==> src/rtl/fb_mem_arbiter.sv <==
// fb_mem_arbiter
//   Two-master Avalon-MM arbiter for the shared frame-buffer slave.
//   Master 0 is the VGA pixel fetcher (priority), master 1 is the HPS
//   drawing path. Pipelined reads with variable latency are supported; a
//   1-bit owner tag per outstanding read routes each readdatavalid back to
//   the master that issued it.
//
//   Optional feature macro: FB_ARB_STARVE_GUARD_EN
//     defined   : master 1 is forced one grant after STARVE_LIMIT
//                 consecutive denied request cycles.
//     undefined : strict master-0 priority.
//
// Ports
//   clk, reset                      clock, synchronous active-high reset
//   m0_* / m1_*                     master command/response ports
//   s_*                             slave command/response port
//   err_rdv                         sticky: readdatavalid with no read pending
module fb_mem_arbiter #(
  parameter int ADDR_W       = 32,
  parameter int DATA_W       = 32,
  parameter int MAX_PEND     = 8,
  parameter int STARVE_LIMIT = 16
) (
  input  logic                clk,
  input  logic                reset,
  input  logic [ADDR_W-1:0]   m0_address,
  input  logic                m0_read,
  input  logic                m0_write,
  input  logic [DATA_W-1:0]   m0_writedata,
  input  logic [DATA_W/8-1:0] m0_byteenable,
  output logic                m0_waitrequest,
  output logic [DATA_W-1:0]   m0_readdata,
  output logic                m0_readdatavalid,
  input  logic [ADDR_W-1:0]   m1_address,
  input  logic                m1_read,
  input  logic                m1_write,
  input  logic [DATA_W-1:0]   m1_writedata,
  input  logic [DATA_W/8-1:0] m1_byteenable,
  output logic                m1_waitrequest,
  output logic [DATA_W-1:0]   m1_readdata,
  output logic                m1_readdatavalid,
  output logic [ADDR_W-1:0]   s_address,
  output logic                s_read,
  output logic                s_write,
  output logic [DATA_W-1:0]   s_writedata,
  output logic [DATA_W/8-1:0] s_byteenable,
  input  logic                s_waitrequest,
  input  logic [DATA_W-1:0]   s_readdata,
  input  logic                s_readdatavalid,
  output logic                err_rdv
);

  localparam int PW = (MAX_PEND > 1) ? $clog2(MAX_PEND) : 1;
  localparam int CW = PW + 1;

  logic w_m0_req, w_m1_req;
  logic w_g;
  logic w_force;
  logic w_sel_read, w_sel_write;
  logic w_rd_block;
  logic w_acc, w_push, w_pop;
  logic w_empty, w_full, w_head;

  logic                r_lock;
  logic                r_lock_g;
  logic                r_err;
  logic [MAX_PEND-1:0] r_tag;
  logic [PW-1:0]       r_wr_ptr;
  logic [PW-1:0]       r_rd_ptr;
  logic [CW-1:0]       r_count;

  assign w_m0_req = m0_read | m0_write;
  assign w_m1_req = m1_read | m1_write;

  assign w_empty = (r_count == '0);
  assign w_full  = (r_count == CW'(MAX_PEND));
  assign w_head  = r_tag[r_rd_ptr];

  // A full tag FIFO blocks reads, except when a response pops an entry in
  // the same cycle: push and pop together keep the count at MAX_PEND.
  assign w_rd_block = w_full & ~s_readdatavalid;

`ifdef FB_ARB_STARVE_GUARD_EN
  localparam int SW = $clog2(STARVE_LIMIT + 1);
  logic [SW-1:0] r_starve;

  assign w_force = w_m1_req & (r_starve == SW'(STARVE_LIMIT));

  // Saturates at the limit; a locked master-0 transfer simply defers the
  // forced grant until the arbiter unlocks.
  always_ff @(posedge clk) begin
    if (reset) begin
      r_starve <= '0;
    end else if (~w_m1_req | (w_acc & w_g)) begin
      r_starve <= '0;
    end else if (~w_force) begin
      r_starve <= r_starve + SW'(1);
    end
  end
`else
  assign w_force = 1'b0;
`endif

  // Grant: frozen while a stalled command is on the slave. Unlocked, a
  // master-0 read that the full FIFO would block does not hold the grant,
  // so a master-1 write can pass it.
  always_comb begin
    if (r_lock) begin
      w_g = r_lock_g;
    end else if (w_force) begin
      w_g = 1'b1;
    end else if (m0_write | (m0_read & ~w_rd_block)) begin
      w_g = 1'b0;
    end else begin
      w_g = w_m1_req;
    end
  end

  assign w_sel_read  = w_g ? m1_read  : m0_read;
  assign w_sel_write = w_g ? m1_write : m0_write;

  assign s_read       = ~reset & w_sel_read & ~w_rd_block;
  assign s_write      = ~reset & w_sel_write;
  assign s_address    = w_g ? m1_address    : m0_address;
  assign s_writedata  = w_g ? m1_writedata  : m0_writedata;
  assign s_byteenable = w_g ? m1_byteenable : m0_byteenable;

  assign w_acc  = (s_read | s_write) & ~s_waitrequest;
  assign w_push = w_acc & s_read;
  // A response with an empty FIFO only pops if a tag is pushed alongside,
  // keeping the count unchanged in that cycle.
  assign w_pop  = s_readdatavalid & (~w_empty | w_push);

  assign m0_waitrequest = ~(w_acc & ~w_g);
  assign m1_waitrequest = ~(w_acc &  w_g);

  assign m0_readdata      = s_readdata;
  assign m1_readdata      = s_readdata;
  assign m0_readdatavalid = ~reset & s_readdatavalid & ~w_empty & ~w_head;
  assign m1_readdatavalid = ~reset & s_readdatavalid & ~w_empty &  w_head;

  assign err_rdv = r_err;

  always_ff @(posedge clk) begin
    if (reset) begin
      r_lock   <= 1'b0;
      r_lock_g <= 1'b0;
    end else begin
      r_lock   <= (s_read | s_write) & s_waitrequest;
      r_lock_g <= w_g;
    end
  end

  always_ff @(posedge clk) begin
    if (reset) begin
      r_wr_ptr <= '0;
      r_rd_ptr <= '0;
      r_count  <= '0;
    end else begin
      if (w_push) begin
        r_tag[r_wr_ptr] <= w_g;
        r_wr_ptr        <= r_wr_ptr + PW'(1);
      end
      if (w_pop) begin
        r_rd_ptr <= r_rd_ptr + PW'(1);
      end
      if (w_push & ~w_pop) begin
        r_count <= r_count + CW'(1);
      end else if (~w_push & w_pop) begin
        r_count <= r_count - CW'(1);
      end
    end
  end

  always_ff @(posedge clk) begin
    if (reset) begin
      r_err <= 1'b0;
    end else if (s_readdatavalid & w_empty & ~w_push) begin
      r_err <= 1'b1;
    end
  end

endmodule

==> config.mk <==
export PLATFORM = asap7
export DESIGN_NAME = fb_mem_arbiter
export DESIGN_NICKNAME = d
export VERILOG_FILES = /design/src/rtl/fb_mem_arbiter.sv
export SDC_FILE = /design/constraint.sdc
export NUM_CORES = 1
export LEC_CHECK = 0
export BUFFER_PORTS_ARGS = -buffer_cell BUFx2_ASAP7_75t_R
export CAP_MARGIN = 20
export CORE_ASPECT_RATIO = 0.8
export CORE_UTILIZATION = 34
export CORNER = WC
export CTS_BUF_LIST = BUFx16f_ASAP7_75t_R
export DETAILED_ROUTE_END_ITERATION = 12
export PLACE_DENSITY_LB_ADDON = 0.05
export REMOVE_ABC_BUFFERS = 1
export SETUP_SLACK_MARGIN = 50.0
export SYNTH_ARGS = -nofsm -noshare
export SYNTH_HDL_FRONTEND = slang
export SYNTH_SLANG_ARGS = --single-unit
==> constraint.sdc <==
# times in ps, capacitances in fF
create_clock -name clk -period 501 [get_ports clk]
set_input_delay 0 -clock clk [delete_from_list [all_inputs] [get_ports clk]]
set_output_delay 0 -clock clk [all_outputs]
set_load 1 [all_outputs]
==> results of run 1 <==
==> cells in the mapped netlist <==
cell	count	area, µm²
BUFx4f	1	0.117
AND3x4	2	0.408
NOR2x2	2	0.292
AOI221x1	1	0.204
BUFx6f	1	0.146
AND3x1	6	0.525
AO22x2	1	0.146
OR2x2	5	0.437
NAND3x1	1	0.160
AO21x1	69	6.04
OA21x2	7	0.714
NAND2x2	1	0.146
OA211x2	7	0.816
AND4x2	1	0.117
NOR2x1	5	0.437
DFFHQNx1	21	6.12
AOI22x1	1	0.146
BUFx3	7	0.612
NAND2x1	10	0.875
FAx1	1	0.204
AO21x2	8	0.816
AOI21x1	5	0.583
OR5x1	1	0.117
BUFx2	79	5.76
OR3x1	17	1.49
XNOR2x2	1	0.160
INVx1	14	0.612
OR4x1	1	0.102
AND2x2	81	7.09
XOR2x2	1	0.160
OAI21x1	12	1.40
INVx2	1	0.0583
AO32x1	1	0.117
==> stage by stage <==
stage               cell area (µm²)  setup TNS (ps)  power (W)  cells
floorplan                      30.5           -8534   0.000111    284
finish                         51.6               0   0.000198    599
CTS                            51.1               0   0.000198    593
global placement               49.5               0   0.000148    582
global route                   51.6               0   0.000205    599
detailed placement             49.5               0   0.000148    582
==> report_power, final <==
part           switching [W]  internal (W)  total (W)
registers         0.00000331     0.0000465  0.0000499
clock network      0.0000154     0.0000328  0.0000483
logic              0.0000400     0.0000597   0.000100
total              0.0000587      0.000139   0.000198
==> path summary, 6_finish.rpt <==
path                               startpoint        endpoint
worst max-delay path                   r_lock      r_count[2]
worst min-delay path            s_readdata[5]  m1_readdata[5]
worst min register to register        err_rdv         err_rdv
worst max register to register         r_lock      r_count[2]
==> cell type report <==
cell class | count | share of cell area, %
Tap cell | 68 | 3.84
Clock buffer | 3 | 1.86
Timing Repair Buffer | 243 | 35.0
Inverter | 15 | 1.30
Multi-Input combinational cell | 248 | 46.0
Sequential cell | 21 | 11.9
Clock inverter | 1 | 0.113
==> sequential cells by signal, indices dropped and copies added, names as in the netlist <==
| name | cells |
|---|---|
| r_tag | 8 |
| r_count | 4 |
| r_rd_ptr | 3 |
| r_wr_ptr | 3 |
| err_rdv | 1 |
| r_lock | 1 |
| r_lock_g | 1 |
==> metal layers <==
metal	vias up	wire length (µm)	global-route usage, %
M7	-	0	0
M6	4	71	5.62
M5	73	266	9.19
M4	240	280	10.9
M3	344	435	14.7
M2	1731	416	17.7
M1	1487	-	-
==> repair_timing <==
item | CTS | global route
hold buffers | 3 | 0
endpoints found under the setup margin | 57 | 70
gates resized for setup | 3 | 2
gates cloned | 0 | 0
hold endpoints to repair | 4 | 0
setup buffers | 4 | 6
pin swaps | 3 | 7
==> cell families after synthesis <==
kind of cell | share of synthesized area [%]
xor gates and xnor gates | 0.864
and+or+nand+nor | 32.8
AOI/OAI and AO/OA | 29.6
DFF | 16.5
adders and majority gates | 0.550
buffers and inverters | 19.7
==> worst max-delay path: cells and delay by family (launching register included) <==
kind                       cells  cell delay, ps
adders and majority gates      1              40
AOI/OAI and AO/OA              4             161
buffers and inverters          1              21
DFF                            1              98
and+or+nand+nor                3             105
==> summary.md, run 1 <==
| Metric | Value |
|---|---|
| Post-Syn Instances | `372` |
| Fin nets | `709` |
| Cell Area, Synth | `37.1 µm²` |
| Hold path cells | `0` |
| Mapped Avg Cell Area | `between 0.09 and 0.1 µm²` |
| TritonCTS Buffers | `3` |
| DR pass1 iterations | `2` |
| Core area | `roughly 110 µm²` |
| Multi-input logic area | `23.7 µm²` |
| FMAX | `2240 MHz` |
| Fill cells | `between 600 and 700` |
| P per Cell Area | `3840 nW/µm²` |
| Crit. End Element | `flop` |
| Share of layout cells above drive strength 1 | `69.3%` |
| Number of global-route vias before repair | `around 3.7k` |
| Minimum clock period | `around 450 ps` |
| First-pass GRT wire length | `2070 µm` |
| End-of-flow core utilization | `48.4%` |
| Site Rows | `34` |
| Clock latency on the worst-skew pair | `approximately 50 ps` |
| LEAKAGE | `642 nW` |
| Max-cap violation count | `0` |
| PortBufs | `218` |
| Drt initial violations | `106` |
| Clock-pin transition on the worst setup and hold timing paths | `15 ps` |
| Post-route ant nets | `0` |
| Clk_skew | `2.00 ps` |
| Remaining global-route overflow | `0` |
| Root Buffer | `BUFx16f` |
| Pins Over Slew Limit | `0` |
| Crit start category | `flop` |
| Full die area | `between 150 and 200 µm²` |
| Die Ht | `~11 µm` |
| Outcome | `finished, final reports clean` |
| Commonest non-fill, non-tap cells in the layout | `BUFx2, AND2x2, AO21x1` |
| R2R depth | `9` |
| WP data arrival | `477 ps` |
| Period utilization | `between 80% and 90%` |
| All-Layer GR Usage | `10.9%` |
| Largest net degree at the start of global routing | `70` |
| Rel. slew slack | `64.7%` |
| Final setup fails | `0` |
| Post-synth cell types | `33` |
| Htree depth | `1` |
| Area Growth Syn to Fin | `39.0%` |
| Commonest non-fill, non-tap cell in the layout | `BUFx2` |
| Critical Path Slowest Stage Cell | `DFFHQNx1` |
| Type of the worst setup path | `flop to flop` |
| Starting Density | `a little over a third` |
| Final Hold Violating Endpoints | `0` |
| DP HPWL | `1260 µm` |
| Die width | `approximately 14 µm` |
| FF+latch area | `6.12 µm²` |
| Gpl congestion | `0.599` |
| RSZ-0062 raised after global routing | `true` |
| Req. time, crit path | `532 ps` |
| Critical Path Max Stage Delay | `98 ps` |
| Post-synthesis sequential area ratio | `approximately 16%` |
| Synth Register Bits | `21` |
| Least-Margin Pin Slew | `113 ps` |
| Hold WC Path Type | `primary input to output port` |
| R2r setup slk | `55 ps` |
| Clock Path Buffers | `2` |
| Critical path peak fanout | `4` |
| Routed via count | `3879` |
| Routed WL | `1470 µm` |
| Clock sink total | `21` |
| Crit path setup slack, layout | `54.9 ps` |
| DR DRC count | `0` |
| WHS | `0.0377 ps` |
| CP Cell Sequence | `NOR2x2 -> AO21x1 -> AO22x2 -> AND3x2 -> FAx1 -> INVx1 -> OA211x2 -> OR3x1 -> AOI21x1` |
| Drt wl/cell | `2.46 µm` |
| Ys Warns | `1` |
| Setup Slack @ Placement | `34.5 ps` |
| Avg Vias per Cell | `approximately 6.5` |
| Top Ports | `315` |
| CTS tree | `done` |
| Ant diodes | `0` |
| Worst VDD drop | `1660 µV` |
Note: power is estimated with default switching activity, not from simulation.
==> run 2, diff against run 1 <==
--- a/config.mk
+++ b/config.mk
@@ -13,6 +13,7 @@
 export CTS_BUF_LIST = BUFx16f_ASAP7_75t_R
 export DETAILED_ROUTE_END_ITERATION = 12
 export PLACE_DENSITY_LB_ADDON = 0.05
+export RECOVER_POWER = 50
 export REMOVE_ABC_BUFFERS = 1
 export SETUP_SLACK_MARGIN = 50.0
 export SYNTH_ARGS = -nofsm -noshare
==> run 2 against run 1 <==
Net effect:
- first-iteration DRC count is the same
- register-to-register slack worse by 8 ps
- maximum frequency shrank 1.7%
- sequential power barely moved
- setup slack lost 7.6 ps
- cell area decreased by 0.20%
- critical path depth decreased by 1
- critical endpoint is now m1_waitrequest
==> summary.md, run 2 (same netlist as run 1, synthesis figures left out) <==
| Metric | Value |
|---|---|
| Routed WL | `1470 µm (unchanged)` |
| CP Capture Point | `m1_waitrequest` |
| Number of global-route vias before repair | `3686 (unchanged)` |
| Final Hold Violating Endpoints | `0 (unchanged)` |
| Gpl congestion | `0.599 (unchanged)` |
| Clock share of power | `24.4% (about the same)` |
| RSZ-0062 raised after global routing | `true` |
| Post-route ant nets | `0 (unchanged)` |
| First-pass GRT wire length | `2070 µm (unchanged)` |
| Routed via count | `3879 (unchanged)` |
| Root Buffer | `BUFx16f` |
| Comb power frac | `50.4% (about the same)` |
| Avg Vias per Cell | `6.48 (unchanged)` |
| LEAKAGE | `637 nW (-0.74%)` |
| GR Layer Usage M4 | `10.9% (unchanged)` |
| Reg2reg end | `r_count[2]` |
| Die width | `13.7 µm (unchanged)` |
| Outcome | `finished, final reports clean` |
| Clock Path Buffers | `2 (unchanged)` |
| Max FFs per register | `8 (unchanged)` |
| Drt initial violations | `106 (unchanged)` |
| Period utilization | `90.6% (+1.5 points)` |
| Die Ht | `11.3 µm (unchanged)` |
| Clock-pin transition on the worst setup and hold timing paths | `15 ps (about the same)` |
| R2r setup slk | `47 ps (-8 ps)` |
| M3 global-route usage | `14.7% (unchanged)` |
| Remaining global-route overflow | `0 (unchanged)` |
| DR pass1 iterations | `2 (unchanged)` |
| Setup crit start | `r_lock` |
| R2R depth | `9 (unchanged)` |
| Starting Density | `34.8% (unchanged)` |
| Sequential Power Share | `25.2% (about the same)` |
| Type of the worst setup path | `flop to output port` |
| Crit start category | `flop` |
| GRT busiest layer | `M2` |
| Final std cells w/o fill | `599 (unchanged)` |
| CTS tree | `done` |
| TritonCTS Buffers | `3 (unchanged)` |
| Area Growth Syn to Fin | `38.8%` |
| Largest net degree at the start of global routing | `70 (unchanged)` |
| FMAX | `2200 MHz (-1.7%)` |
| Commonest non-fill, non-tap cell in the layout | `BUFx2` |
| Site Rows | `34 (unchanged)` |
| Top Ports | `315 (unchanged)` |
| Routing usage on M2 | `17.7% (unchanged)` |
| Share of layout cells above drive strength 1 | `68.5% (-0.75 points)` |
| Htree depth | `1 (unchanged)` |
| Top Registers | `r_tag x8, r_count x4` |
| Critical path peak fanout | `6 (+2)` |
| Final setup fails | `0 (unchanged)` |
| Switching share of power | `29.6% (+0.032 points)` |
| Minimum clock period | `454 ps (+7.64 ps)` |
| Clock latency on the worst-skew pair | `51 ps (about the same)` |
| Setup TNS | `0 ps (unchanged)` |
| Crit. End Element | `output port` |
| Pins Over Slew Limit | `0 (unchanged)` |
| Critical register-to-register path startpoint | `r_lock` |
| Largest Register | `r_tag` |
| Drt wl/cell | `2.46 µm (unchanged)` |
| DP HPWL | `1260 µm (unchanged)` |
| Max-cap violation count | `0 (unchanged)` |
| Rel. slew slack | `64.7% (about the same)` |
| Cell Count Post-Placement | `582 (unchanged)` |
| Least-Margin Pin Slew | `113 ps (+0.000244 ps)` |
| WHS | `0.0377 ps (unchanged)` |
| WP data arrival | `454 ps (-24 ps)` |
| Req. time, crit path | `501 ps (-31 ps)` |
| Switching power | `0.0000587 W (about the same)` |
| DR DRC count | `0 (unchanged)` |
| Worst VDD drop | `1660 µV (about the same)` |
| Full die area | `155 µm² (unchanged)` |
| PortBufs | `218 (unchanged)` |
| Commonest non-fill, non-tap cells in the layout | `BUFx2, AND2x2, AO21x1` |
| Clk_skew | `2.00 ps (unchanged)` |
| Hold WC Path Type | `primary input to output port` |
| Fin nets | `709 (unchanged)` |
| Clock sink total | `21 (unchanged)` |
| P per Cell Area | `3840 nW/µm² (about the same)` |
| Core area | `107 µm² (unchanged)` |
| Ant diodes | `0 (unchanged)` |
| Int Pwr | `0.000139 W (-0.19%)` |
| All-Layer GR Usage | `10.9% (unchanged)` |
run 2: cell count changes in the layout (fill, tap and decap cells not counted):
cell    change
AND3x1      +2
AO21x1      +1
BUFx2       +1
AND3x2      -2
AO22x1      +1
BUFx5       -1
AO21x2      -1
AO22x2      -1
run 2: final cells by class:
class,count,area (µm²)
fillers,618,55.1
multi-input cells,248,23.7
repair buffers,243,18.0
flip-flops and latches,21,6.12
well taps,68,1.98
clock buffers,3,0.962
inverters,15,0.671
clock inverters,1,0.0583
run 2: metal layers:
layer	vias up	wire length [µm]	share of wire, %
M3	344	435	30
M6	4	71	4.8
M4	240	280	19
M7	-	0	0
M2	1731	416	28
M5	73	266	18
M1	1487	-	-
run 2: repair_timing:
action,in CTS,in global routing
endpoints found under the hold margin,4,0
pin swaps,3,7
hold buffers,3,0
setup buffers,4,6
endpoints found under the setup margin,57,70
resized for setup,3,2
run 2: critical path, stage by stage (launching register included):
cell and delay, ps:
DFFHQNx1 99, NOR2x2 23, AO21x1 31, AO22x1 38, BUFx2 42, AND3x1 61, NOR2x1 28, OR3x1 47
BUFx2 33
run 2: through the flow:
step,cell area (µm²),util [%],power [W],worst slack [ps]
global placement,49.5,46.4,0.000148,44.5
finish,51.5,48.3,0.000198,47.3
detailed placement,49.5,46.4,0.000148,34.5
CTS,51.1,48.0,0.000198,44.8
global route,51.5,48.3,0.000205,26.6
floorplan,30.5,-,0.000111,-171
run 2: worst min-delay path by stage:
| stage | start | end | slack, ps | cells past startpoint |
|---|---|---|---|---|
| after global placement | s_readdata[5] | m1_readdata[5] | 0.06 | 0 |
| after global routing | s_readdata[5] | m1_readdata[5] | 0.06 | 0 |
| after CTS | s_readdata[5] | m1_readdata[5] | 0.06 | 0 |
| final | s_readdata[5] | m1_readdata[5] | 0.04 | 0 |
| after floorplan | reset | r_count[0] | -9 | 1 |
| after detailed placement | s_readdata[5] | m1_readdata[5] | 0.06 | 0 |
run 2: power by group through the flow:
stage | registers [W] | clock network (W) | logic [W]
finish | 0.0000499 | 0.0000483 | 0.0000999
global route | 0.0000502 | 0.0000499 | 0.000105
CTS | 0.0000499 | 0.0000485 | 0.0000993
detailed placement | 0.0000509 | 0 | 0.0000972
global placement | 0.0000509 | 0 | 0.0000974
floorplan | 0.0000518 | 0 | 0.0000590
